The PDK used here is ASAP7 with modified .lib files: the timing, capacitance and power values were changed, while the .lef, .gds and wire RC files are unchanged. All results below are for the modified .lib, and differ from what the original PDK gives.

===== src/rtl/accum_cpu_pkg.sv =====
// Shared types and decode helpers for the accumulator CPU core.
package accum_cpu_pkg;

  localparam int OPCODE_W = 3;

  typedef enum logic [OPCODE_W-1:0] {
    OP_LDI  = 3'b000,
    OP_ADDI = 3'b001,
    OP_STA  = 3'b010,
    OP_LDA  = 3'b011,
    OP_ADD  = 3'b100,
    OP_JMP  = 3'b101,
    OP_JZ   = 3'b110,
    OP_HLT  = 3'b111
  } opcode_e;

  typedef enum logic [1:0] {
    ST_IDLE,
    ST_FETCH,
    ST_EXEC,
    ST_HALT
  } state_e;

  function automatic opcode_e op_of(input logic [OPCODE_W-1:0] op_bits);
    return opcode_e'(op_bits);
  endfunction

  // The program ROM may only be rewritten while the core is not executing.
  function automatic logic prog_window(input state_e st);
    return (st == ST_IDLE) || (st == ST_HALT);
  endfunction

endpackage


===== src/rtl/accum_cpu_mem.sv =====
// Generic storage array: one synchronous write port, two asynchronous read ports.
module accum_cpu_mem #(
  parameter int WIDTH  = 8,
  parameter int ADDR_W = 4
) (
  input  logic              clk,
  input  logic              we,
  input  logic [ADDR_W-1:0] waddr,
  input  logic [WIDTH-1:0]  wdata,
  input  logic [ADDR_W-1:0] raddr_a,
  output logic [WIDTH-1:0]  rdata_a,
  input  logic [ADDR_W-1:0] raddr_b,
  output logic [WIDTH-1:0]  rdata_b
);

  logic [WIDTH-1:0] mem_reg [2**ADDR_W];

  always_ff @(posedge clk) begin
    if (we) mem_reg[waddr] <= wdata;
  end

  assign rdata_a = mem_reg[raddr_a];
  assign rdata_b = mem_reg[raddr_b];

endmodule


===== src/rtl/accum_cpu_core.sv =====
// Accumulator CPU: writable program ROM, data RAM, fetch/execute FSM.
// Optional single-step input enabled by defining ACCUM_CPU_STEP_EN.
module accum_cpu_core
  import accum_cpu_pkg::*;
#(
  parameter  int DATA_W  = 8,
  parameter  int ADDR_W  = 4,
  localparam int INSTR_W = OPCODE_W + DATA_W
) (
  input  logic               clk,
  input  logic               reset,
  input  logic               run,
`ifdef ACCUM_CPU_STEP_EN
  input  logic               step,
`endif
  input  logic               prog_we,
  input  logic [ADDR_W-1:0]  prog_addr,
  input  logic [INSTR_W-1:0] prog_data,
  input  logic [ADDR_W-1:0]  dbg_addr,
  output logic [DATA_W-1:0]  dbg_data,
  output logic [ADDR_W-1:0]  pc,
  output logic [DATA_W-1:0]  acc,
  output logic               zero,
  output logic               busy,
  output logic               halted
);

  state_e             state_reg, state_next;
  logic [ADDR_W-1:0]  pc_reg, pc_next;
  logic [DATA_W-1:0]  acc_reg, acc_next;
  logic [INSTR_W-1:0] instr_reg, instr_next;
  logic               step_mode_reg, step_mode_next;

  opcode_e            op;
  logic [DATA_W-1:0]  imm;
  logic [ADDR_W-1:0]  op_addr;
  logic [INSTR_W-1:0] rom_data;
  logic [INSTR_W-1:0] unused_rom_rdata_b;
  logic [DATA_W-1:0]  ram_data;
  logic               rom_we, ram_we;

  assign op      = op_of(instr_reg[INSTR_W-1 -: OPCODE_W]);
  assign imm     = instr_reg[DATA_W-1:0];
  assign op_addr = imm[ADDR_W-1:0];
  assign rom_we  = prog_we && prog_window(state_reg);
  assign ram_we  = (state_reg == ST_EXEC) && (op == OP_STA);

  accum_cpu_mem #(.WIDTH(INSTR_W), .ADDR_W(ADDR_W)) u_rom (
    .clk     (clk),
    .we      (rom_we),
    .waddr   (prog_addr),
    .wdata   (prog_data),
    .raddr_a (pc_reg),
    .rdata_a (rom_data),
    .raddr_b (prog_addr),
    .rdata_b (unused_rom_rdata_b)
  );

  // Port b of the data RAM serves the debug read.
  accum_cpu_mem #(.WIDTH(DATA_W), .ADDR_W(ADDR_W)) u_ram (
    .clk     (clk),
    .we      (ram_we),
    .waddr   (op_addr),
    .wdata   (acc_reg),
    .raddr_a (op_addr),
    .rdata_a (ram_data),
    .raddr_b (dbg_addr),
    .rdata_b (dbg_data)
  );

  always_ff @(posedge clk or posedge reset) begin
    if (reset) begin
      state_reg     <= ST_IDLE;
      pc_reg        <= '0;
      acc_reg       <= '0;
      instr_reg     <= '0;
      step_mode_reg <= 1'b0;
    end else begin
      state_reg     <= state_next;
      pc_reg        <= pc_next;
      acc_reg       <= acc_next;
      instr_reg     <= instr_next;
      step_mode_reg <= step_mode_next;
    end
  end

  always_comb begin
    state_next     = state_reg;
    pc_next        = pc_reg;
    acc_next       = acc_reg;
    instr_next     = instr_reg;
    step_mode_next = step_mode_reg;
    case (state_reg)
      ST_IDLE: begin
        if (run) begin
          state_next     = ST_FETCH;
          step_mode_next = 1'b0;
        end
`ifdef ACCUM_CPU_STEP_EN
        else if (step) begin
          state_next     = ST_FETCH;
          step_mode_next = 1'b1;
        end
`endif
      end
      ST_FETCH: begin
        instr_next = rom_data;
        state_next = ST_EXEC;
      end
      ST_EXEC: begin
        pc_next = pc_reg + ADDR_W'(1);
        case (op)
          OP_LDI:  acc_next = imm;
          OP_ADDI: acc_next = acc_reg + imm;
          OP_LDA:  acc_next = ram_data;
          OP_ADD:  acc_next = acc_reg + ram_data;
          OP_JMP:  pc_next  = op_addr;
          OP_JZ:   if (acc_reg == '0) pc_next = op_addr;
          OP_HLT:  pc_next  = pc_reg;
          default: ;
        endcase
        // A stepped instruction always returns to IDLE, whatever run does.
        if (op == OP_HLT)               state_next = ST_HALT;
        else if (run && !step_mode_reg) state_next = ST_FETCH;
        else                            state_next = ST_IDLE;
        step_mode_next = 1'b0;
      end
      default: state_next = ST_HALT;
    endcase
  end

  assign pc     = pc_reg;
  assign acc    = acc_reg;
  assign zero   = (acc_reg == '0);
  assign busy   = (state_reg == ST_FETCH) || (state_reg == ST_EXEC);
  assign halted = (state_reg == ST_HALT);

endmodule


===== config.mk =====
export PLATFORM = asap7
export DESIGN_NAME = accum_cpu_core
export DESIGN_NICKNAME = d
export VERILOG_FILES = /design/src/rtl/accum_cpu_pkg.sv /design/src/rtl/accum_cpu_mem.sv /design/src/rtl/accum_cpu_core.sv
export SDC_FILE = /design/constraint.sdc
export NUM_CORES = 1
export LEC_CHECK = 0
export ABC_AREA = 1
export BC_NLDM_LIB_FILES = /design/modified/asap7sc7p5t_AO_RVT_FF_nldm_211120.lib /design/modified/asap7sc7p5t_INVBUF_RVT_FF_nldm_220122.lib /design/modified/asap7sc7p5t_OA_RVT_FF_nldm_211120.lib /design/modified/asap7sc7p5t_SIMPLE_RVT_FF_nldm_211120.lib /design/modified/asap7sc7p5t_SEQ_RVT_FF_nldm_220123.lib
export BUFFER_PORTS_ARGS = -buffer_cell BUFx3_ASAP7_75t_R
export CAP_MARGIN = 10
export CORE_MARGIN = 1
export CORE_UTILIZATION = 50
export CORNER = BC
export DETAILED_ROUTE_END_ITERATION = 10
export GPL_ROUTABILITY_DRIVEN = 0
export PLACE_DENSITY = 0.68
export SLEW_MARGIN = 10
export SYNTH_ARGS = -nofsm -noshare
export SYNTH_HDL_FRONTEND = slang
export SYNTH_SLANG_ARGS = --single-unit

===== constraint.sdc =====
# times in ps, capacitances in fF
create_clock -name clk -period 420 [get_ports clk]
set_input_delay 63 -clock clk [delete_from_list [all_inputs] [get_ports clk]]
set_output_delay 63 -clock clk [all_outputs]
set_load 2 [all_outputs]

===== asap7_excerpts/config.mk =====
# Excerpt of asap7/config.mk
# A value set with ?= is a default, which the design's own settings replace.
export DONT_USE_CELLS          = *x1p*_ASAP7* *xp*_ASAP7*
export DONT_USE_CELLS          += SDF* ICG*
export PLACE_DENSITY ?= 0.60
export MIN_ROUTING_LAYER       ?= M2
export MIN_CLK_ROUTING_LAYER   ?= M4
export MAX_ROUTING_LAYER       ?= M7

===== asap7_excerpts/tech.lef =====
# Excerpt of asap7/lef/asap7_tech_1x_201209.lef
LAYER M1
  TYPE ROUTING ;
  DIRECTION VERTICAL ;
  PITCH 0.036 ;
  WIDTH 0.018 ;
END M1
LAYER M2
  TYPE ROUTING ;
  DIRECTION HORIZONTAL ;
  WIDTH 0.018 ;
  PITCH 0.045 0.036 ;
END M2
LAYER M3
  TYPE ROUTING ;
  DIRECTION VERTICAL ;
  PITCH 0.036 ;
  WIDTH 0.018 ;
END M3
LAYER M4
  TYPE ROUTING ;
  DIRECTION HORIZONTAL ;
  PITCH 0.048 ;
  WIDTH 0.024 ;
END M4
LAYER M5
  TYPE ROUTING ;
  DIRECTION VERTICAL ;
  PITCH 0.048 ;
  WIDTH 0.024 ;
END M5
LAYER M6
  TYPE ROUTING ;
  DIRECTION HORIZONTAL ;
  PITCH 0.064 ;
  WIDTH 0.032 ;
END M6
LAYER M7
  TYPE ROUTING ;
  DIRECTION VERTICAL ;
  PITCH 0.064 ;
  WIDTH 0.032 ;
  TYPE ROUTING ;
  DIRECTION VERTICAL ;
END M7
# Excerpt of asap7/lef/asap7sc7p5t_28_R_1x_220121a.lef
SITE asap7sc7p5t
  CLASS CORE ;
  SIZE 0.054 BY 0.270 ;
END asap7sc7p5t

===== asap7_excerpts/setRC.tcl =====
# Excerpt of asap7/setRC.tcl
# kohm/um and fF/um, for estimates until the routed wires are extracted.
set_layer_rc -layer M2 -resistance 4.62311E-02 -capacitance 1.84542E-01
set_layer_rc -layer M3 -resistance 3.63251E-02 -capacitance 1.53955E-01
set_layer_rc -layer M4 -resistance 2.03083E-02 -capacitance 1.89434E-01
set_layer_rc -layer M5 -resistance 1.93005E-02 -capacitance 1.71593E-01
set_layer_rc -layer M6 -resistance 1.18619E-02 -capacitance 1.76146E-01
set_layer_rc -layer M7 -resistance 1.25311E-02 -capacitance 1.47030E-01
set_wire_rc -signal -resistance 3.23151E-02 -capacitance 1.73323E-01
set_wire_rc -clock -resistance 5.13971E-02 -capacitance 1.44549E-01

===== asap7_excerpts/modified/cells.lib =====
/* modified .lib: these are not the original PDK's values */
/* An excerpt, not the whole library; the values are the modified ones that the flow read. Cells:
   for some kinds of gate, the type with the most instances after synthesis (run 1). It also covers
   part of the worst setup path after synthesis (run 1). Delay tables are given for some arcs of
   that path, cut to the rows and columns near its slews and loads. Of an arc's conditions, only
   those that set its delay on the path are kept. Further tables are examples, with their first few
   index points only. All files have the units and conditions of the first. Other cells, attributes
   and tables are omitted. */
/* /design/modified/asap7sc7p5t_AO_RVT_FF_nldm_211120.lib (modified) */
library (asap7sc7p5t_AO_RVT_FF_nldm_211120) {
  delay_model : table_lookup;
  capacitive_load_unit (1,ff);
  leakage_power_unit : "1pW";
  time_unit : "1ps";
  voltage_unit : "1V";
  nom_voltage : 0.77;
  lu_table_template (delay_template_7x7_x1) {
    variable_1 : input_net_transition;
    variable_2 : total_output_net_capacitance;
  }
  power_lut_template (power_template_7x7_x1) {
    variable_1 : input_transition_time;
    variable_2 : total_output_net_capacitance;
  }
  cell (AO21x1_ASAP7_75t_R) {
    area : 0.08748;
    leakage_power () {
      value : 178.793;
    }
    pin (Y) {
      direction : output;
      function : "(A1 * A2) + (B)";
      timing () {
        related_pin : "A2";
        timing_sense : positive_unate;
        timing_type : combinational;
        cell_fall (delay_template_7x7_x1) {
          index_1 ("5, 10, 20, 40, 80");
          index_2 ("0.72, 1.44, 2.88");
          values ( \
            "14.6021, 16.9464, 21.0225", \
            "16.0864, 18.4217, 22.4848", \
            "18.8902, 21.2582, 25.356", \
            "22.8639, 25.2999, 29.4391", \
            "28.6275, 31.1766, 35.4567" \
          );
        }
      }
      internal_power () {
        related_pin : "B";
        when : "(!A1 * !A2)";
        rise_power (power_template_7x7_x1) {
          index_1 ("5, 10, 20");
          index_2 ("0.72, 1.44, 2.88");
          values ( \
            "0.115844, 0.121293, 0.12602", \
            "0.110281, 0.114766, 0.119658", \
            "0.107024, 0.111089, 0.116256" \
          );
        }
      }
    }
    pin (A1) {
      direction : input;
      capacitance : 0.607608;
      rise_capacitance : 0.607608;
      fall_capacitance : 0.599365;
    }
    pin (A2) {
      direction : input;
      capacitance : 0.62149;
      rise_capacitance : 0.62149;
      fall_capacitance : 0.621321;
    }
    pin (B) {
      direction : input;
      capacitance : 0.621774;
      rise_capacitance : 0.614282;
      fall_capacitance : 0.621774;
    }
  }
}
/* /design/modified/asap7sc7p5t_INVBUF_RVT_FF_nldm_220122.lib (modified) */
library (asap7sc7p5t_INVBUF_RVT_FF_nldm_211120) {
  lu_table_template (delay_template_7x7_x1) {
    variable_1 : input_net_transition;
    variable_2 : total_output_net_capacitance;
  }
  cell (BUFx2_ASAP7_75t_R) {
    area : 0.0729;
    leakage_power () {
      value : 230.493;
    }
    pin (Y) {
      direction : output;
      function : "A";
      timing () {
        related_pin : "A";
        timing_sense : positive_unate;
        timing_type : combinational;
        cell_fall (delay_template_7x7_x1) {
          index_1 ("5, 10, 20, 40");
          index_2 ("1.44, 2.88, 5.76, 11.52");
          values ( \
            "14.8686, 17.3221, 21.5573, 29.2629", \
            "16.6866, 19.1421, 23.3447, 31.048", \
            "20.156, 22.6211, 26.8268, 34.4833", \
            "25.4335, 28.0423, 32.3914, 40.1484" \
          );
        }
      }
    }
    pin (A) {
      direction : input;
      capacitance : 0.496256;
      rise_capacitance : 0.496256;
      fall_capacitance : 0.495967;
    }
  }
  cell (INVx1_ASAP7_75t_R) {
    area : 0.04374;
    leakage_power () {
      value : 48.272;
    }
    pin (Y) {
      direction : output;
      function : "!A";
      timing () {
        related_pin : "A";
        timing_sense : negative_unate;
        timing_type : combinational;
        cell_rise (delay_template_7x7_x1) {
          index_1 ("5, 10");
          index_2 ("0.72, 1.44");
          values ( \
            "5.5599, 7.67398", \
            "7.14212, 9.4742" \
          );
        }
      }
    }
    pin (A) {
      direction : input;
      capacitance : 0.629019;
      rise_capacitance : 0.628984;
      fall_capacitance : 0.629019;
    }
  }
}
/* /design/modified/asap7sc7p5t_OA_RVT_FF_nldm_211120.lib (modified) */
library (asap7sc7p5t_OA_RVT_FF_nldm_211120) {
  lu_table_template (delay_template_7x7_x1) {
    variable_1 : input_net_transition;
    variable_2 : total_output_net_capacitance;
  }
  cell (OA21x2_ASAP7_75t_R) {
    area : 0.10206;
    leakage_power () {
      value : 213.107;
    }
    pin (Y) {
      direction : output;
      function : "(A1 * B) + (A2 * B)";
    }
    pin (A1) {
      direction : input;
      capacitance : 0.556521;
      rise_capacitance : 0.549108;
      fall_capacitance : 0.556521;
    }
    pin (A2) {
      direction : input;
      capacitance : 0.583641;
      rise_capacitance : 0.583641;
      fall_capacitance : 0.583579;
    }
    pin (B) {
      direction : input;
      capacitance : 0.572689;
      rise_capacitance : 0.572689;
      fall_capacitance : 0.566327;
    }
  }
  cell (OAI22x1_ASAP7_75t_R) {
    area : 0.1458;
    pin (Y) {
      direction : output;
      function : "(!A1 * !A2) + (!B1 * !B2)";
      timing () {
        related_pin : "B1";
        timing_sense : negative_unate;
        timing_type : combinational;
        when : "(A1 * A2 * !B2)";
        cell_rise (delay_template_7x7_x1) {
          index_1 ("5, 10");
          index_2 ("1.44, 2.88");
          values ( \
            "6.4595, 8.64739", \
            "7.15859, 9.35775" \
          );
        }
      }
    }
    pin (A1) {
      direction : input;
      capacitance : 1.07788;
      rise_capacitance : 1.06316;
      fall_capacitance : 1.07788;
    }
    pin (A2) {
      direction : input;
      capacitance : 1.20167;
      rise_capacitance : 1.20167;
      fall_capacitance : 1.20081;
    }
    pin (B1) {
      direction : input;
      capacitance : 0.993951;
      rise_capacitance : 0.992709;
      fall_capacitance : 0.993951;
    }
    pin (B2) {
      direction : input;
      capacitance : 1.12433;
      rise_capacitance : 1.12433;
      fall_capacitance : 1.10953;
    }
  }
}
/* /design/modified/asap7sc7p5t_SIMPLE_RVT_FF_nldm_211120.lib (modified) */
library (asap7sc7p5t_SIMPLE_RVT_FF_nldm_250407) {
  lu_table_template (delay_template_7x7) {
    variable_1 : input_net_transition;
    variable_2 : total_output_net_capacitance;
  }
  power_lut_template (power_template_7x7) {
    variable_1 : input_transition_time;
    variable_2 : total_output_net_capacitance;
  }
  cell (AND3x1_ASAP7_75t_R) {
    area : 0.08748;
    cell_leakage_power : 106.396;
    leakage_power () {
      value : 106.396;
    }
    pin (Y) {
      direction : output;
      function : "(A * B * C)";
      timing () {
        related_pin : "A";
        timing_sense : positive_unate;
        timing_type : combinational;
        cell_rise (delay_template_7x7) {
          index_1 ("5, 10");
          index_2 ("0.72, 1.44, 2.88");
          values ( \
            "9.62064, 11.1842, 13.8542", \
            "10.3876, 11.9425, 14.6083" \
          );
        }
      }
    }
    pin (A) {
      direction : input;
      capacitance : 0.463859;
      rise_capacitance : 0.46322;
      fall_capacitance : 0.463859;
    }
    pin (B) {
      direction : input;
      capacitance : 0.434837;
      rise_capacitance : 0.434837;
      fall_capacitance : 0.426906;
    }
    pin (C) {
      direction : input;
      capacitance : 0.458246;
      rise_capacitance : 0.458246;
      fall_capacitance : 0.449769;
    }
  }
  cell (FAx1_ASAP7_75t_R) {
    area : 0.20412;
    cell_leakage_power : 286.497;
    leakage_power () {
      value : 286.497;
    }
    pin (CON) {
      direction : output;
      function : "(!A * !B) + (!A * !CI) + (!B * !CI)";
      timing () {
        related_pin : "A";
        timing_sense : negative_unate;
        timing_type : combinational;
        cell_rise (delay_template_7x7) {
          index_1 ("5, 10, 20");
          index_2 ("0.72, 1.44");
          values ( \
            "14.1866, 18.0043", \
            "15.5544, 19.3849", \
            "18.0566, 21.8869" \
          );
        }
      }
    }
    pin (SN) {
      direction : output;
      function : "(A * B * !CI) + (A * !B * CI) + (!A * B * CI) + (!A * !B * !CI)";
    }
    pin (A) {
      direction : input;
      capacitance : 2.14544;
      rise_capacitance : 2.14544;
      fall_capacitance : 2.14347;
    }
    pin (B) {
      direction : input;
      capacitance : 2.35408;
      rise_capacitance : 2.35065;
      fall_capacitance : 2.35408;
    }
    pin (CI) {
      direction : input;
      capacitance : 1.73385;
      rise_capacitance : 1.73149;
      fall_capacitance : 1.73385;
    }
  }
  cell (NAND2x1_ASAP7_75t_R) {
    area : 0.08748;
    cell_leakage_power : 148.236;
    leakage_power () {
      value : 148.236;
    }
    pin (Y) {
      direction : output;
      function : "(!A) + (!B)";
      timing () {
        related_pin : "A";
        timing_sense : negative_unate;
        timing_type : combinational;
        cell_rise (delay_template_7x7) {
          index_1 ("5, 10, 20");
          index_2 ("0.72, 1.44, 2.88");
          values ( \
            "5.27336, 6.6349, 9.28152", \
            "6.38791, 7.75758, 10.4222", \
            "8.36012, 9.98981, 12.7595" \
          );
        }
      }
      internal_power () {
        related_pin : "B";
        rise_power (power_template_7x7) {
          index_1 ("5, 10");
          index_2 ("0.72, 1.44");
          values ( \
            "0.253812, 0.277499", \
            "0.231492, 0.252042" \
          );
        }
      }
    }
    pin (A) {
      direction : input;
      capacitance : 0.895553;
      rise_capacitance : 0.895553;
      fall_capacitance : 0.867607;
    }
    pin (B) {
      direction : input;
      capacitance : 0.896856;
      rise_capacitance : 0.89552;
      fall_capacitance : 0.896856;
    }
  }
  cell (NOR2x1_ASAP7_75t_R) {
    area : 0.08748;
    cell_leakage_power : 88.076;
    leakage_power () {
      value : 88.076;
    }
    pin (Y) {
      direction : output;
      function : "(!A * !B)";
      timing () {
        related_pin : "A";
        timing_sense : negative_unate;
        timing_type : combinational;
        cell_rise (delay_template_7x7) {
          index_1 ("5, 10");
          index_2 ("0.72, 1.44");
          values ( \
            "5.90341, 7.54702", \
            "6.96379, 8.65986" \
          );
        }
      }
    }
    pin (A) {
      direction : input;
      capacitance : 0.784397;
      rise_capacitance : 0.75798;
      fall_capacitance : 0.784397;
    }
    pin (B) {
      direction : input;
      capacitance : 0.795017;
      rise_capacitance : 0.795017;
      fall_capacitance : 0.793606;
    }
  }
  cell (OR2x2_ASAP7_75t_R) {
    area : 0.08748;
    cell_leakage_power : 182.626;
    leakage_power () {
      value : 182.626;
    }
    pin (Y) {
      direction : output;
      function : "(A) + (B)";
      timing () {
        related_pin : "A";
        timing_sense : positive_unate;
        timing_type : combinational;
        cell_rise (delay_template_7x7) {
          index_1 ("5, 10, 20");
          index_2 ("1.44, 2.88, 5.76");
          values ( \
            "14.2837, 16.639, 20.7911", \
            "15.8444, 18.1936, 22.3534", \
            "18.7859, 21.135, 25.2838" \
          );
        }
      }
    }
    pin (A) {
      direction : input;
      capacitance : 0.396142;
      rise_capacitance : 0.387443;
      fall_capacitance : 0.396142;
    }
    pin (B) {
      direction : input;
      capacitance : 0.394709;
      rise_capacitance : 0.394709;
      fall_capacitance : 0.394315;
    }
  }
  cell (TIEHIx1_ASAP7_75t_R) {
    area : 0.04374;
    cell_leakage_power : 1.427;
    leakage_power () {
      value : 1.427;
    }
    pin (H) {
      direction : output;
      function : "1";
    }
  }
  cell (XOR2x2_ASAP7_75t_R) {
    area : 0.16038;
    cell_leakage_power : 315.44;
    leakage_power () {
      value : 315.44;
    }
    pin (Y) {
      direction : output;
      function : "(A * !B) + (!A * B)";
      timing () {
        related_pin : "A";
        timing_sense : non_unate;
        timing_type : combinational;
        cell_rise (delay_template_7x7) {
          index_1 ("5, 10, 20");
          index_2 ("1.44, 2.88, 5.76");
          values ( \
            "26.2874, 29.2294, 34.2376", \
            "27.9572, 30.9039, 35.9111", \
            "30.8613, 33.8104, 38.8208" \
          );
        }
      }
    }
    pin (A) {
      direction : input;
      capacitance : 0.716995;
      rise_capacitance : 0.661478;
      fall_capacitance : 0.716995;
    }
    pin (B) {
      direction : input;
      capacitance : 0.778853;
      rise_capacitance : 0.778853;
      fall_capacitance : 0.774144;
    }
  }
}
/* /design/modified/asap7sc7p5t_SEQ_RVT_FF_nldm_220123.lib (modified) */
library (asap7sc7p5t_SEQ_RVT_FF_nldm_220123) {
  lu_table_template (delay_template_7x7) {
    variable_1 : input_net_transition;
    variable_2 : total_output_net_capacitance;
  }
  power_lut_template (passive_power_template_7x1) {
    variable_1 : input_transition_time;
  }
  cell (DFFHQNx1_ASAP7_75t_R) {
    area : 0.2916;
    leakage_power () {
      value : 215.498;
    }
    pin (QN) {
      direction : output;
      function : "IQN";
      timing () {
        related_pin : "CLK";
        timing_sense : non_unate;
        timing_type : rising_edge;
        cell_rise (delay_template_7x7) {
          index_1 ("5, 10");
          index_2 ("0.72, 1.44, 2.88");
          values ( \
            "28.0166, 30.7815, 35.3023", \
            "29.3221, 32.054, 36.5799" \
          );
        }
      }
    }
    pin (CLK) {
      direction : input;
      capacitance : 0.381067;
      rise_capacitance : 0.377738;
      fall_capacitance : 0.381067;
      internal_power () {
        when : "(!D * !QN)";
        fall_power (passive_power_template_7x1) {
          index_1 ("5, 10, 20");
          values ( \
            "0.459861, 0.456149, 0.452845" \
          );
        }
      }
    }
    pin (D) {
      direction : input;
      capacitance : 0.453585;
      rise_capacitance : 0.453585;
      fall_capacitance : 0.452057;
    }
    ff (IQN,IQNN) {
      clocked_on : "CLK";
      next_state : "!D";
    }
  }
}

Results with the modified .lib:
# == Word level (Yosys, flattened, before mapping) ==
# Memories as Yosys holds them, arrays and structs flattened. A register that Yosys moved wholly into a read port is not among the register bits.
# Cells that the tools add are included.
# word_totals
register_bits,15
mem_bits_rw,304
in_bits,23
output_inout_bits,23
elab_cells,48
mem_count,2
# mem_list
name,words,word_bits,read_ports,rd_clocked_by_memory_dff,write_ports,line_no,rtl
u_rom.mem_reg,16,11,1,1,1,accum_cpu_mem.sv:16,logic [WIDTH-1:0] mem_reg [2**ADDR_W];
u_ram.mem_reg,16,8,2,0,1,accum_cpu_mem.sv:16,
# op_classes
addsub,3
n_eq_ne,11
mux,13
n_bitwise,1
n_reduce_logical,14
# op_table
cell,n
one-hot mux 8 bit (4 select lines),1
adder 8 bit,2
"== test 3 bit, second input constant",4
one-hot mux 4 bit (3 select lines),1
zero test 8 bit,1
"== test 3 x 2 -> 1 bit, second input constant",2
2-to-1 mux 1 bit,6
one-hot mux 2 bit (3 select lines),1
AND reduction 2 bit,3
"adder 4 x 1 -> 4 bit, second input constant",1
"== test 2 bit, second input constant",2
2-to-1 mux 2 bit,2
2-to-1 mux 4 bit,1
nonzero test 4 bit,1
"== test 3 x 1 -> 1 bit, second input constant",1
logical AND 1 bit,3
zero test 3 bit,1
"== test 2 x 1 -> 1 bit, second input constant",1
zero test 2 bit,1
logical OR 1 bit,2
"inequality test 2 bit, second input constant",1
one-hot mux 1 bit (2 select lines),1
nonzero test 2 bit,1
zero test 1 bit,1
NOT 1 bit,1

# == Logic depth before layout (Yosys ltp) ==
# Gate-level depths: netlist (run 1).
# depth
word_depth,5
ltp_mapped,20

# == Cells and area by module ==
# Synthesis (run 1) repeated with hierarchy kept, for this count alone.
# unflattened
cells_unflattened,2778
hier_area_um2,327.773
# by_module_without_submodules
module,n_inst,cells_per_inst,area_per_inst_um2,seq_area_each_um2
accum_cpu_mem at u_rom,1,1462,170.878,51.322
accum_cpu_mem at u_ram,1,1062,125.301,37.325
accum_cpu_core,1,254,31.595,9.477

# == Worst setup path after synthesis (run 1) ==
# OpenSTA, ideal clock, no wires.
# synth_path
path_type,input port to output port
startpoint,input dbg_addr[0]
endpoint,output dbg_data[3]
arrival_time_ps,179.7
slack_ps,177.3
cell_stages,6
path_buffers,3
cell_sequence,BUFx2 BUFx2 BUFx2 AO21x1 AO21x1 OAI22x1
# synth_between
elab_chain_cells,1
# synth_lines
item,line_no,rtl
start: declaration,accum_cpu_core.sv:19,"input logic [ADDR_W-1:0] dbg_addr,"
memory (16 x 8 bit),--,
end: declaration,accum_cpu_core.sv:20,"output logic [DATA_W-1:0] dbg_data,"
# Every way passes these cells.

# == Worst setup path after layout (run 1) ==
# layout_path
startpoint,input dbg_addr[1]
endpoint,output dbg_data[1]
# Same word-level chain as after synthesis.

# == Cells and area after synthesis (run 1), for the excerpt's cell types ==
# synth_cells_by_type
cell,n,area_um2
NAND2x1,339,29.656
AO21x1,317,27.731
DFFHQNx1,304,88.646
OA21x2,265,27.046
BUFx2,128,9.331
INVx1,126,5.511
AND3x1,124,10.848
OAI22x1,50,7.290
NOR2x1,28,2.449
XOR2x2,3,0.481
OR2x2,2,0.175
FAx1,1,0.204
TIEHIx1,1,0.044
other types (24),285,40.460
all cells,1973,249.872

# == Worst setup path after synthesis (run 1), arc by arc ==
# OpenSTA, ideal clock, no wires.
# synth_launch
path_type,input port to output port
input_arrival_ps,63.0
# synth_arcs
cell,pins,edges,input_slew_ps,fanout,load_cap_fF,cell_delay_ps
BUFx2,A -> Y,fall -> fall,0.0,10,5.71,19.7
BUFx2,A -> Y,fall -> fall,19.0,10,5.96,26.8
BUFx2,A -> Y,fall -> fall,19.9,10,6.21,27.4
AO21x1,A2 -> Y,fall -> fall,20.6,1,0.62,18.7
AO21x1,A2 -> Y,fall -> fall,7.6,1,0.99,16.2
OAI22x1,B1 -> Y,fall -> rise,9.6,1,2.00,8.0
# synth_path_end
arrival_time_ps,179.7
required_time_ps,357.0
slack_ps,177.3

Results with the modified .lib:
==> results of run 1 <==
stage by stage:
step,hold slack (ps),std cells,util,area [µm²]
after floorplan,29.0,1997,-,251
after global placement,31.2,2063,0.503,248
after detailed placement,31.2,2063,0.503,248
after CTS,7.42,2098,0.518,256
after global routing,6.18,2098,0.518,256
final,8.96,2098,0.518,256
logic make-up (layout without fill, tap and decap cells):
| group | count (synthesis) | after routing | synth area share |
|---|---|---|---|
| buffers and inverters | 286 | 223 | 0.0735 |
| and+or+nand+nor | 552 | 552 | 0.199 |
| adders and majority gates | 1 | 1 | 0.000817 |
| DFF | 329 | 329 | 0.393 |
| other | 1 | 25 | 0.000175 |
| AOI/OAI and AO/OA | 800 | 800 | 0.331 |
| xor gates and xnor gates | 4 | 4 | 0.00263 |
cells in the mapped netlist, types with 2 or more instances:
cell type    instances  area (µm²)
NAND2x2              6       0.875
AO21x1             317        27.7
OAI21x1             83        9.68
AOI211x1             2       0.350
AND3x1             124        10.8
DFFASRHQNx1         25        9.48
AND4x1               2       0.204
OA211x2             25        2.92
OR2x2                2       0.175
BUFx12f              4        1.05
AOI21x1             22        2.57
NAND2x1            339        29.7
OA21x2             265        27.0
NAND3x1              7        1.12
AND2x4               4       0.583
AO221x1             26        3.79
BUFx2              128        9.33
INVx2                8       0.467
BUFx6f               3       0.437
INVx1              126        5.51
XOR2x2               3       0.481
DFFHQNx1           304        88.6
NOR2x1              28        2.45
AND5x1               4       0.467
BUFx3               14        1.22
NOR2x2               2       0.292
AOI22x1              3       0.437
OA22x2               7        1.02
AND2x2              33        2.89
OAI22x1             50        7.29
worst max-delay path, stage by stage:
cell and delay, ps:
BUFx3 36, INVx1 91, AO21x1 36, AO21x1 17, AND2x2 9, AO21x1 16
OAI22x1 6, BUFx3 15
layer usage:
| layer | part of all wire | routed length (µm) | vias up | GRT usage |
|---|---|---|---|---|
| M1 | - | - | 6600 | - |
| M5 | 0.022 | 128 | 2 | 0.0169 |
| M4 | 0.070 | 399 | 85 | 0.0139 |
| M7 | 0 | 0 | - | 0 |
| M2 | 0.37 | 2090 | 9872 | 0.257 |
| M6 | 0.00035 | 2 | 0 | 0 |
| M3 | 0.54 | 3080 | 866 | 0.261 |
worst min path at each step:
stage                                        start                              to  slack [ps]  cells after the start
global placement    u_rom.mem_reg[3][10]$_DFFE_PP_  u_rom.mem_reg[3][10]$_DFFE_PP_          31                      2
floorplan                 instr_reg[5]$_DFFE_PP0P_        instr_reg[5]$_DFFE_PP0P_          29                      1
global route                          prog_data[7]   u_rom.mem_reg[0][7]$_DFFE_PP_           6                      2
detailed placement   u_rom.mem_reg[4][0]$_DFFE_PP_   u_rom.mem_reg[4][0]$_DFFE_PP_          31                      2
finish                               prog_data[10]  u_rom.mem_reg[0][10]$_DFFE_PP_           9                      2
CTS                                   prog_data[7]   u_rom.mem_reg[0][7]$_DFFE_PP_           7                      2
placed cells by master, fill, tap and decap left out, types with 2 or more instances in the layout:
cell type,Yosys,final
NAND2x1,339,339
AO21x1,317,317
DFFHQNx1,304,304
OA21x2,265,265
INVx1,126,126
AND3x1,124,124
OAI21x1,83,83
OAI22x1,50,50
BUFx3,14,49
AND2x2,33,33
NOR2x1,28,28
AO221x1,26,26
OA211x2,25,25
DFFASRHQNx1,25,25
TIEHIx1,1,25
AOI21x1,22,22
BUFx16f,0,17
INVx2,8,8
NAND3x1,7,7
OA22x2,7,7
NAND2x2,6,6
BUFx6f,3,6
INVx3,0,5
INVx5,1,4
AND5x1,4,4
AND2x4,4,4
XOR2x2,3,3
AOI22x1,3,3
BUFx8,0,3
NOR2x2,2,2
OR2x2,2,2
AND4x1,2,2
AOI211x1,2,2
BUFx2,128,2
area by class of cell:
type / count / share of cell area
Multi-Input combinational cell: 1357 / 0.521
Tie cell: 25 / 0.00427
Timing Repair Buffer: 52 / 0.0182
Tap cell: 164 / 0.0187
Clock buffer: 25 / 0.0259
Clock inverter: 9 / 0.00399
Sequential cell: 329 / 0.383
Inverter: 137 / 0.0247
power by group:
part | total, mW | internal [mW] | switching [mW] | leakage, nW
logic | 2.24 | 1.02 | 1.22 | 202
clock network | 0.719 | 0.352 | 0.367 | 18.3
registers | 1.46 | 1.18 | 0.276 | 65.8
==> reports/results.tsv, run 1 <==
stage	metric	value	unit
floorplanning	initial_utilization	0.506	
final_layout	areaGrowthSynthToFinish	2.44	%
yosys	ys_seq_area_frac	0.393	
sta	finalSetupTns	0	ps
routing	routedWlPerCell	2.72	µm
critical_path	endpoint_kind	output port	
global_route	grt_usage	0.114	
final_layout	multi_input_area	133	µm²
critical_path	worstSetupStartpointType	input pin	
routing	final_antenna_net_count	0	
clock_network	ctsHoldBuffers	1	
sta	slew_viol_final	0	
yosys	ys_warn_count	1	
sta	layout_min_cycle_time	370	ps
critical_path	rr_startpoint	instr_reg[1]$_DFFE_PP0P_	
placed_design	place_hpwl	3840	µm
floorplanning	rows	82	
yosys	synthFlopType	DFFHQNx1	
clock_network	postCtsSetupBuffers	0	
critical_path	startpoint	dbg_addr[1]	
yosys	netlist_area	250	µm²
placed_design	port_buffers	45	
global_route	grt_pass1_wl	8660	µm
clock_network	numCtsBuffers	19	
clock_network	cts_tree	built	
clock_network	clkTransAtPathRegs	15	ps
outcome	status	complete, no violations	
floorplanning	fp.dieH	24.4	µm
clock_network	clock_latency	74	ps
sta	finalWorstSetupSlack	49.8	ps
floorplanning	core-area	494	µm²
floorplanning	io_pins	46	
routing	vias	17425	
floorplanning	die_x	24.4	µm
clock_network	htreeDepth	1	
final_layout	drive_gt1_frac	0.230	
critical_path	rr_endpoint	acc[4]$_DFFE_PP0P_	
critical_path	reg2reg_depth	16	
routing	drt_iter0_drc	398	
power	max-vdd-ir-drop	0.00573	V
final_layout	layout.nets	1945	
yosys	avgSynthCellArea	0.127	µm²
routing	via_per_inst	8.31	
yosys	synthArstFlopShare	0.0760	
clock_network	cts_resized	0	
sta	skew	6.24	ps
routing	dr.pass1.iters	4	
floorplanning	die_area	593	µm²
placed_design	post-place-ws	62.4	ps
routing	drc	0	
run	max_cap_viol_count	0	
critical_path	critPathMaxFanout	33	
sta	period_share	0.881	
final_layout	regArea	98.1	µm²
final_layout	antenna-diode-count	0	
power	leakage	286	nW
critical_path	cp.required	357	ps
sta	hold_viol	0	
yosys	ys_types	37	
clock_network	cts.sinks	329	
sta	max_freq	2700	MHz
power	power	4.42	mW
power	powerDensity	17300	mW/mm²
global_route	grt_pass1_vias	15398	
sta	setup_viol	0	
yosys	ys_ff_latch	329	
clock_network	clockRootBuffer	BUFx8	
sta	maxSlewHeadroom	0.437	
yosys	synthCells	1973	
critical_path	ff2ff_setup_slack	126	ps
critical_path	arrival	307	ps
final_layout	n_fill_cell	2518	
routing	drt-total-wl	5700	µm
global_route	grt_overflow	0	
final_layout	largest_reg_flops	176	
critical_path	crit_end	dbg_data[1]	
sta	rsz0062_at_grt	false	
critical_path	path_class	input pin to output port	
hold_path	hp-class	input pin to flop	
sta	tightestPinTransition	180	ps
global_route	grt_start_max_net_pins	65	
clock_network	clockBufferDepth	3	
Power figures use the tool's default switching activity.
==> inputs of run 2 (changes only) <==
--- a/config.mk
+++ b/config.mk
@@ -15,6 +15,7 @@
 export DETAILED_ROUTE_END_ITERATION = 10
 export GPL_ROUTABILITY_DRIVEN = 0
 export PLACE_DENSITY = 0.68
+export REMOVE_ABC_BUFFERS = 1
 export SLEW_MARGIN = 10
 export SYNTH_ARGS = -nofsm -noshare
 export SYNTH_HDL_FRONTEND = slang
Results with the modified .lib:
==> run 2 against run 1 <==
Against the previous run:
- setup slack improved by 51 ps
- core utilization rose by 0.083 points
- count of clock-buffer cells in the layout increased by 3
- clock power up 1%
- clock skew increased by 1.3 ps
- largest power group unchanged
- cell area rose by 0.16%
- critical path type unchanged
- die area unchanged
- routed wire length is 2.0% higher
==> reports/results.tsv, run 2 (same netlist as run 1, synthesis figures left out) <==
stage	metric	value	unit
routing	drt_iter0_drc	319	
sta	layout_min_cycle_time	319	ps
routing	routed-wl-m3	3020	µm
clock_network	htreeDepth	1	
clock_network	clockBufferDepth	3	
final_layout	largest_reg_flops	176	
final_layout	layout_commonest_cell	NAND2x1	
clock_network	clock_latency	75	ps
routing	vias	17715	
run	max_cap_viol_count	0	
routing	wl_m2	2230	µm
floorplanning	rows	82	
sta	maxSlewHeadroom	0.408	
final_layout	antenna-diode-count	0	
clock_network	postCtsSetupBuffers	0	
final_layout	n_fill_cell	2570	
floorplanning	initial_utilization	0.506	
clock_network	clkTransAtPathRegs	14	ps
final_layout	areaGrowthSynthToFinish	2.60	%
critical_path	endpoint_kind	output port	
floorplanning	fp.dieH	24.4	µm
routing	drt-total-wl	5820	µm
final_layout	layout_common_cells	NAND2x1 (339), AO21x1 (317), DFFHQNx1 (304)	
global_route	grt_overflow	0	
placed_design	place_hpwl	3800	µm
critical_path	reg2reg_depth	6	
global_route	grt_pass1_wl	8710	µm
floorplanning	die_area	593	µm²
floorplanning	die_x	24.4	µm
sta	max_freq	3130	MHz
clock_network	cts_resized	0	
clock_network	cts.sinks	329	
placed_design	port_buffers	45	
hold_path	holdPathStages	2	
sta	skew	7.52	ps
global_route	grt_start_max_net_pins	65	
routing	routedWlPerCell	2.77	µm
sta	whs	10.5	ps
final_layout	multi_input_area	133	µm²
clock_network	cts_tree	built	
critical_path	ff2ff_setup_slack	129	ps
floorplanning	io_pins	46	
sta	setup_viol	0	
clock_network	numCtsBuffers	20	
outcome	status	complete, no violations	
critical_path	path_class	input pin to output port	
final_layout	drive_gt1_frac	0.230	
critical_path	critPathMaxFanout	33	
critical_path	cp.required	357	ps
final_layout	layout.nets	1949	
power	leakage	288	nW
routing	via_per_inst	8.44	
floorplanning	core-area	494	µm²
clock_network	clockRootBuffer	BUFx8	
power	powerDensity	17300	mW/mm²
final_layout	regArea	98.1	µm²
routing	final_antenna_net_count	0	
global_route	grt_usage	0.116	
critical_path	worstSetupStartpointType	input pin	
sta	hold_viol	0	
sta	finalSetupTns	0	ps
routing	dr.pass1.iters	4	
global_route	grt_pass1_vias	15484	
sta	slew_viol_final	0	
hold_path	hp-class	input pin to flop	
power	max-vdd-ir-drop	0.00516	V
sta	period_share	0.760	
critical_path	arrival	256	ps
routing	wl_m4	458	µm
sta	rsz0062_at_grt	false	
routing	drc	0	
clock_network	ctsHoldBuffers	1	
sta	tightestPinTransition	189	ps
-- run 2: cell count changes in the layout (fill, tap and decap cells not counted), moves of 2 or more --
| cell | previous run | this run |
|---|---|---|
| BUFx2 | 2 | 4 |
| BUFx3 | 49 | 51 |
| INVx3 | 5 | 3 |
| INVx5 | 4 | 2 |
-- run 2: worst paths after layout --
check                                                    start                        endpoint
worst max-delay path                               dbg_addr[1]                     dbg_data[5]
worst min-delay path                              prog_data[0]   u_rom.mem_reg[5][0]$_DFFE_PP_
worst max register to register               pc[1]$_DFFE_PP0P_       instr_reg[10]$_DFFE_PP0P_
worst min register to register  u_rom.mem_reg[12][0]$_DFFE_PP_  u_rom.mem_reg[12][0]$_DFFE_PP_
max in group asynchronous                                reset               pc[3]$_DFFE_PP0P_
min in group asynchronous                                reset              acc[6]$_DFFE_PP0P_
-- run 2: cell type report --
class | instances | share of cell area
clock buffers | 28 | 0.0277
clock inverters | 5 | 0.00250
inverters | 137 | 0.0246
multi-input cells | 1357 | 0.520
flip-flops and latches | 329 | 0.383
well taps | 164 | 0.0187
tie cells | 25 | 0.00427
repair buffers | 55 | 0.0194
-- run 2: stage by stage --
stage / worst slack, ps / total power [mW] / instance area (µm²) / instances / utilization
2_1_floorplan: 30.1 / 3.32 / 239 / 1848 / -
3_3_place_gp: 110 / 3.69 / 249 / 2066 / 0.503
3_5_place_dp: 109 / 3.71 / 249 / 2066 / 0.503
4_1_cts: 104 / 4.43 / 256 / 2100 / 0.519
5_1_grt: 94.8 / 4.59 / 256 / 2100 / 0.519
6_report: 101 / 4.43 / 256 / 2100 / 0.519
-- run 2: worst max-delay path: stages --
cell	delay (ps)
BUFx3	35
INVx1	12
BUFx3	38
AO21x1	26
AO21x1	17
AND2x2	9
AO21x1	16
OAI22x1	7
BUFx3	15
-- run 2: report_power, final --
part | internal (mW) | switching, mW
Combinational | 1.02 | 1.23
Clock | 0.367 | 0.362
Sequential | 1.18 | 0.271
Total | 2.57 | 1.87
-- run 2: per-layer routing --
layer	part of all wire	track usage	vias up
M7	0	0	-
M6	0	0	0
M5	0.017	0.0165	0
M4	0.079	0.0140	74
M3	0.52	0.255	1051
M2	0.38	0.272	9986
M1	-	-	6604
==> inputs of run 3 (changes only) <==
--- a/config.mk
+++ b/config.mk
@@ -5,7 +5,7 @@
 export SDC_FILE = /design/constraint.sdc
 export NUM_CORES = 1
 export LEC_CHECK = 0
-export ABC_AREA = 1
+export ABC_AREA = 0
 export BC_NLDM_LIB_FILES = /design/modified/asap7sc7p5t_AO_RVT_FF_nldm_211120.lib /design/modified/asap7sc7p5t_INVBUF_RVT_FF_nldm_220122.lib /design/modified/asap7sc7p5t_OA_RVT_FF_nldm_211120.lib /design/modified/asap7sc7p5t_SIMPLE_RVT_FF_nldm_211120.lib /design/modified/asap7sc7p5t_SEQ_RVT_FF_nldm_220123.lib
 export BUFFER_PORTS_ARGS = -buffer_cell BUFx3_ASAP7_75t_R
 export CAP_MARGIN = 10
==> constraint.sdc (replaced) <==
# times in ps, capacitances in fF
create_clock -name clk -period 305 [get_ports clk]
set_input_delay 45.75 -clock clk [delete_from_list [all_inputs] [get_ports clk]]
set_output_delay 45.75 -clock clk [all_outputs]
set_load 2 [all_outputs]
Results with the modified .lib:
==> run 3 against run 2 <==
Against the previous run:
- count of clock-buffer cells in the layout rose by 2
- highest routed layer is now M6
- area after synthesis is 3.7% higher
- power increased by 37%
- setup slack worse by 100 ps
- critical path type is now flop to flop
- hold slack worse by 7.5 ps
- routed wire length up 6.5%
- clock power grew 44%
- cell area grew 5.8%
- sequential power up 26%
- non-clock buffer count is 64 higher
- largest power group unchanged
==> reports/results.tsv, run 3 <==
stage	metric	value	unit
clock_network	clockBufferDepth	3	
yosys	ys_types	41	
routing	routedWlPerCell	2.71	µm
final_layout	areaGrowthSynthToFinish	4.69	%
yosys	synthArstFlopShare	0.0760	
yosys	yosys.area.top_type_share	0.342	
yosys	synth_largest_area_cell	DFFHQNx1	
yosys	netlist_area	259	µm²
sta	tightestPinTransition	151	ps
hold_path	hold_start	prog_data[10]	
yosys	synthCells	2115	
critical_path	worstSetupStartpointType	flop	
sta	finalWorstSetupSlack	0.873	ps
critical_path	ff2ff_setup_slack	0.9	ps
final_layout	antenna-diode-count	0	
clock_network	numCtsBuffers	20	
floorplanning	io_pins	46	
clock_network	clock_latency	77	ps
routing	drc	0	
sta	slew_viol_final	0	
critical_path	cp.required	368	ps
run	max_cap_viol_count	0	
power	clkPwrFrac	0.174	
placed_design	post-place-ws	2.63	ps
power	leakage	332	nW
floorplanning	initial_utilization	0.502	
placed_design	port_buffers	45	
final_layout	drive_gt1_frac	0.323	
routing	highest_layer	M6	
sta	setup_viol	0	
final_layout	largest_reg_flops	176	
floorplanning	die_area	613	µm²
floorplanning	rows	84	
yosys	ys_ff_latch	329	
critical_path	critPathMaxFanout	14	
clock_network	htreeDepth	1	
routing	dr.pass1.iters	5	
global_route	grt_usage	0.119	
power	power_frac_comb	0.524	
yosys	synthTopCellsByArea	DFFHQNx1 (34%), AO21x1 (11%), OA21x2 (10%), NAND2x1 (9.8%), OA211x2 (6.0%)	
yosys	avgSynthCellArea	0.122	µm²
critical_path	path_class	flop to flop	
global_route	grt_pass1_vias	16226	
final_layout	layout_commonest_cell	AO21x1	
critical_path	arrival	367	ps
routing	via_per_inst	8.22	
yosys	yosys-top-cells-count	AO21x1 (335), DFFHQNx1 (304), NAND2x1 (291), OA21x2 (253), BUFx2 (160)	
hold_path	hp-class	input pin to flop	
placed_design	place_hpwl	4140	µm
global_route	grt_start_max_net_pins	61	
routing	drt-total-wl	6190	µm
routing	vias	18807	
hold_path	holdPathStages	3	
routing	routed-wl-m3	3230	µm
critical_path	reg2reg_depth	15	
critical_path	endpoint_kind	flop	
yosys	yosysMostFrequentCell	AO21x1	
sta	max_freq	3290	MHz
power	seqPwrFrac	0.303	
outcome	status	complete, no violations	
routing	wl_m2	2310	µm
clock_network	clockRootBuffer	BUFx8	
final_layout	layout_common_cells	AO21x1 (335), DFFHQNx1 (304), NAND2x1 (291)	
power	max-vdd-ir-drop	0.00748	V
floorplanning	core-area	516	µm²
yosys	ys_seq_area_frac	0.379	
sta	skew	8.05	ps
power	powerDensity	22400	mW/mm²
sta	layout_min_cycle_time	304	ps
routing	drt_iter0_drc	420	
hold_path	min_to	u_rom.mem_reg[12][10]$_DFFE_PP_	
clock_network	cts_tree	built	
sta	hold_viol	0	
power	swShare	0.400	
yosys	ys_warn_count	1	
global_route	grt_pass1_wl	9260	µm
sta	maxSlewHeadroom	0.528	
routing	wl_m4	561	µm
power	p_int	3.64	mW
floorplanning	fp.dieH	24.8	µm
critical_path	rr_startpoint	instr_reg[1]$_DFFE_PP0P_	
yosys	synthFlopType	DFFHQNx1	
critical_path	rr_endpoint	acc[4]$_DFFE_PP0P_	
final_layout	post-route-util	0.526	
routing	final_antenna_net_count	0	
power	p_sw	2.43	mW
floorplanning	die_x	24.8	µm
final_layout	layout.nets	2131	
sta	period_share	0.997	
global_route	grt_overflow	0	
clock_network	cts.sinks	329	
clock_network	clkTransAtPathRegs	16	ps
==> run 3: kinds of logic (layout without fill, tap and decap cells) <==
family | after synthesis | count (layout) | synth area share
compound gates | 805 | 805 | 0.317
flops | 329 | 329 | 0.379
other cells | 1 | 25 | 0.000169
xor+xnor | 7 | 7 | 0.00445
buf+inv | 313 | 294 | 0.0742
fa+ha+maj | 5 | 5 | 0.00281
simple gates | 655 | 655 | 0.223
==> run 3: cell type report <==
type / instances / area, µm²
fill: 2666 / 244
multi-input combinational: 1472 / 142
sequential: 329 / 98.1
timing repair buffer: 119 / 10.7
clock buffer: 30 / 7.61
inverter: 140 / 6.17
tap: 168 / 4.90
tie: 25 / 1.09
clock inverter: 5 / 0.948
==> run 3: layer usage <==
metal	vias up	global-route usage
M1	7137	-
M2	10462	0.276
M3	1142	0.262
M4	64	0.0197
M5	2	0.0128
M6	0	0
M7	-	0
==> run 3: worst max path at each step <==
stage / to / startpoint / cells past startpoint
final: acc[4]$_DFFE_PP0P_ / instr_reg[1]$_DFFE_PP0P_ / 15
after global routing: acc[4]$_DFFE_PP0P_ / instr_reg[1]$_DFFE_PP0P_ / 15
after CTS: acc[4]$_DFFE_PP0P_ / instr_reg[1]$_DFFE_PP0P_ / 15
after detailed placement: acc[4]$_DFFE_PP0P_ / instr_reg[1]$_DFFE_PP0P_ / 15
after global placement: acc[4]$_DFFE_PP0P_ / instr_reg[1]$_DFFE_PP0P_ / 15
after floorplan: acc[4]$_DFFE_PP0P_ / instr_reg[1]$_DFFE_PP0P_ / 13
==> run 3: repair_timing <==
action,CTS,global route
hold buffers,13,0
resized for setup,0,1
setup buffers,0,9
endpoints found under the hold margin,82,0
setup endpoints to repair,0,2
==> run 3: power by group through the flow <==
stage / logic [mW] / clock network, mW / registers (mW)
detailed placement: 3.12 / 0 / 1.87
finish: 3.18 / 1.05 / 1.84
global placement: 3.10 / 0 / 1.86
CTS: 3.13 / 1.06 / 1.84
global route: 3.31 / 1.11 / 1.87
floorplan: 2.45 / 0 / 2.01
==> run 3: critical path, stage by stage, from the launching register on <==
cell	delay, ps
DFFASRHQNx1	39
BUFx6f	21
INVx2	9
BUFx6f	19
AOI21x1	8
AO32x1	25
OR3x1	26
OAI21x1	9
INVx1	10
FAx1	16
INVx1	14
MAJx2	26
AOI21x1	14
XNOR2x2	32
AOI21x1	10
OA22x2	10
==> run 3: through the flow <==
stage	hold WS, ps	cell area [µm²]	setup TNS (ps)	std cells	power (mW)
after floorplan	30.0	247	-6964	1966	4.45
after global placement	30.6	261	0	2231	4.97
after detailed placement	30.6	261	0	2231	4.99
after CTS	1.79	270	0	2279	6.03
after global routing	2.28	271	-1.70	2288	6.28
final	2.97	271	0	2288	6.07
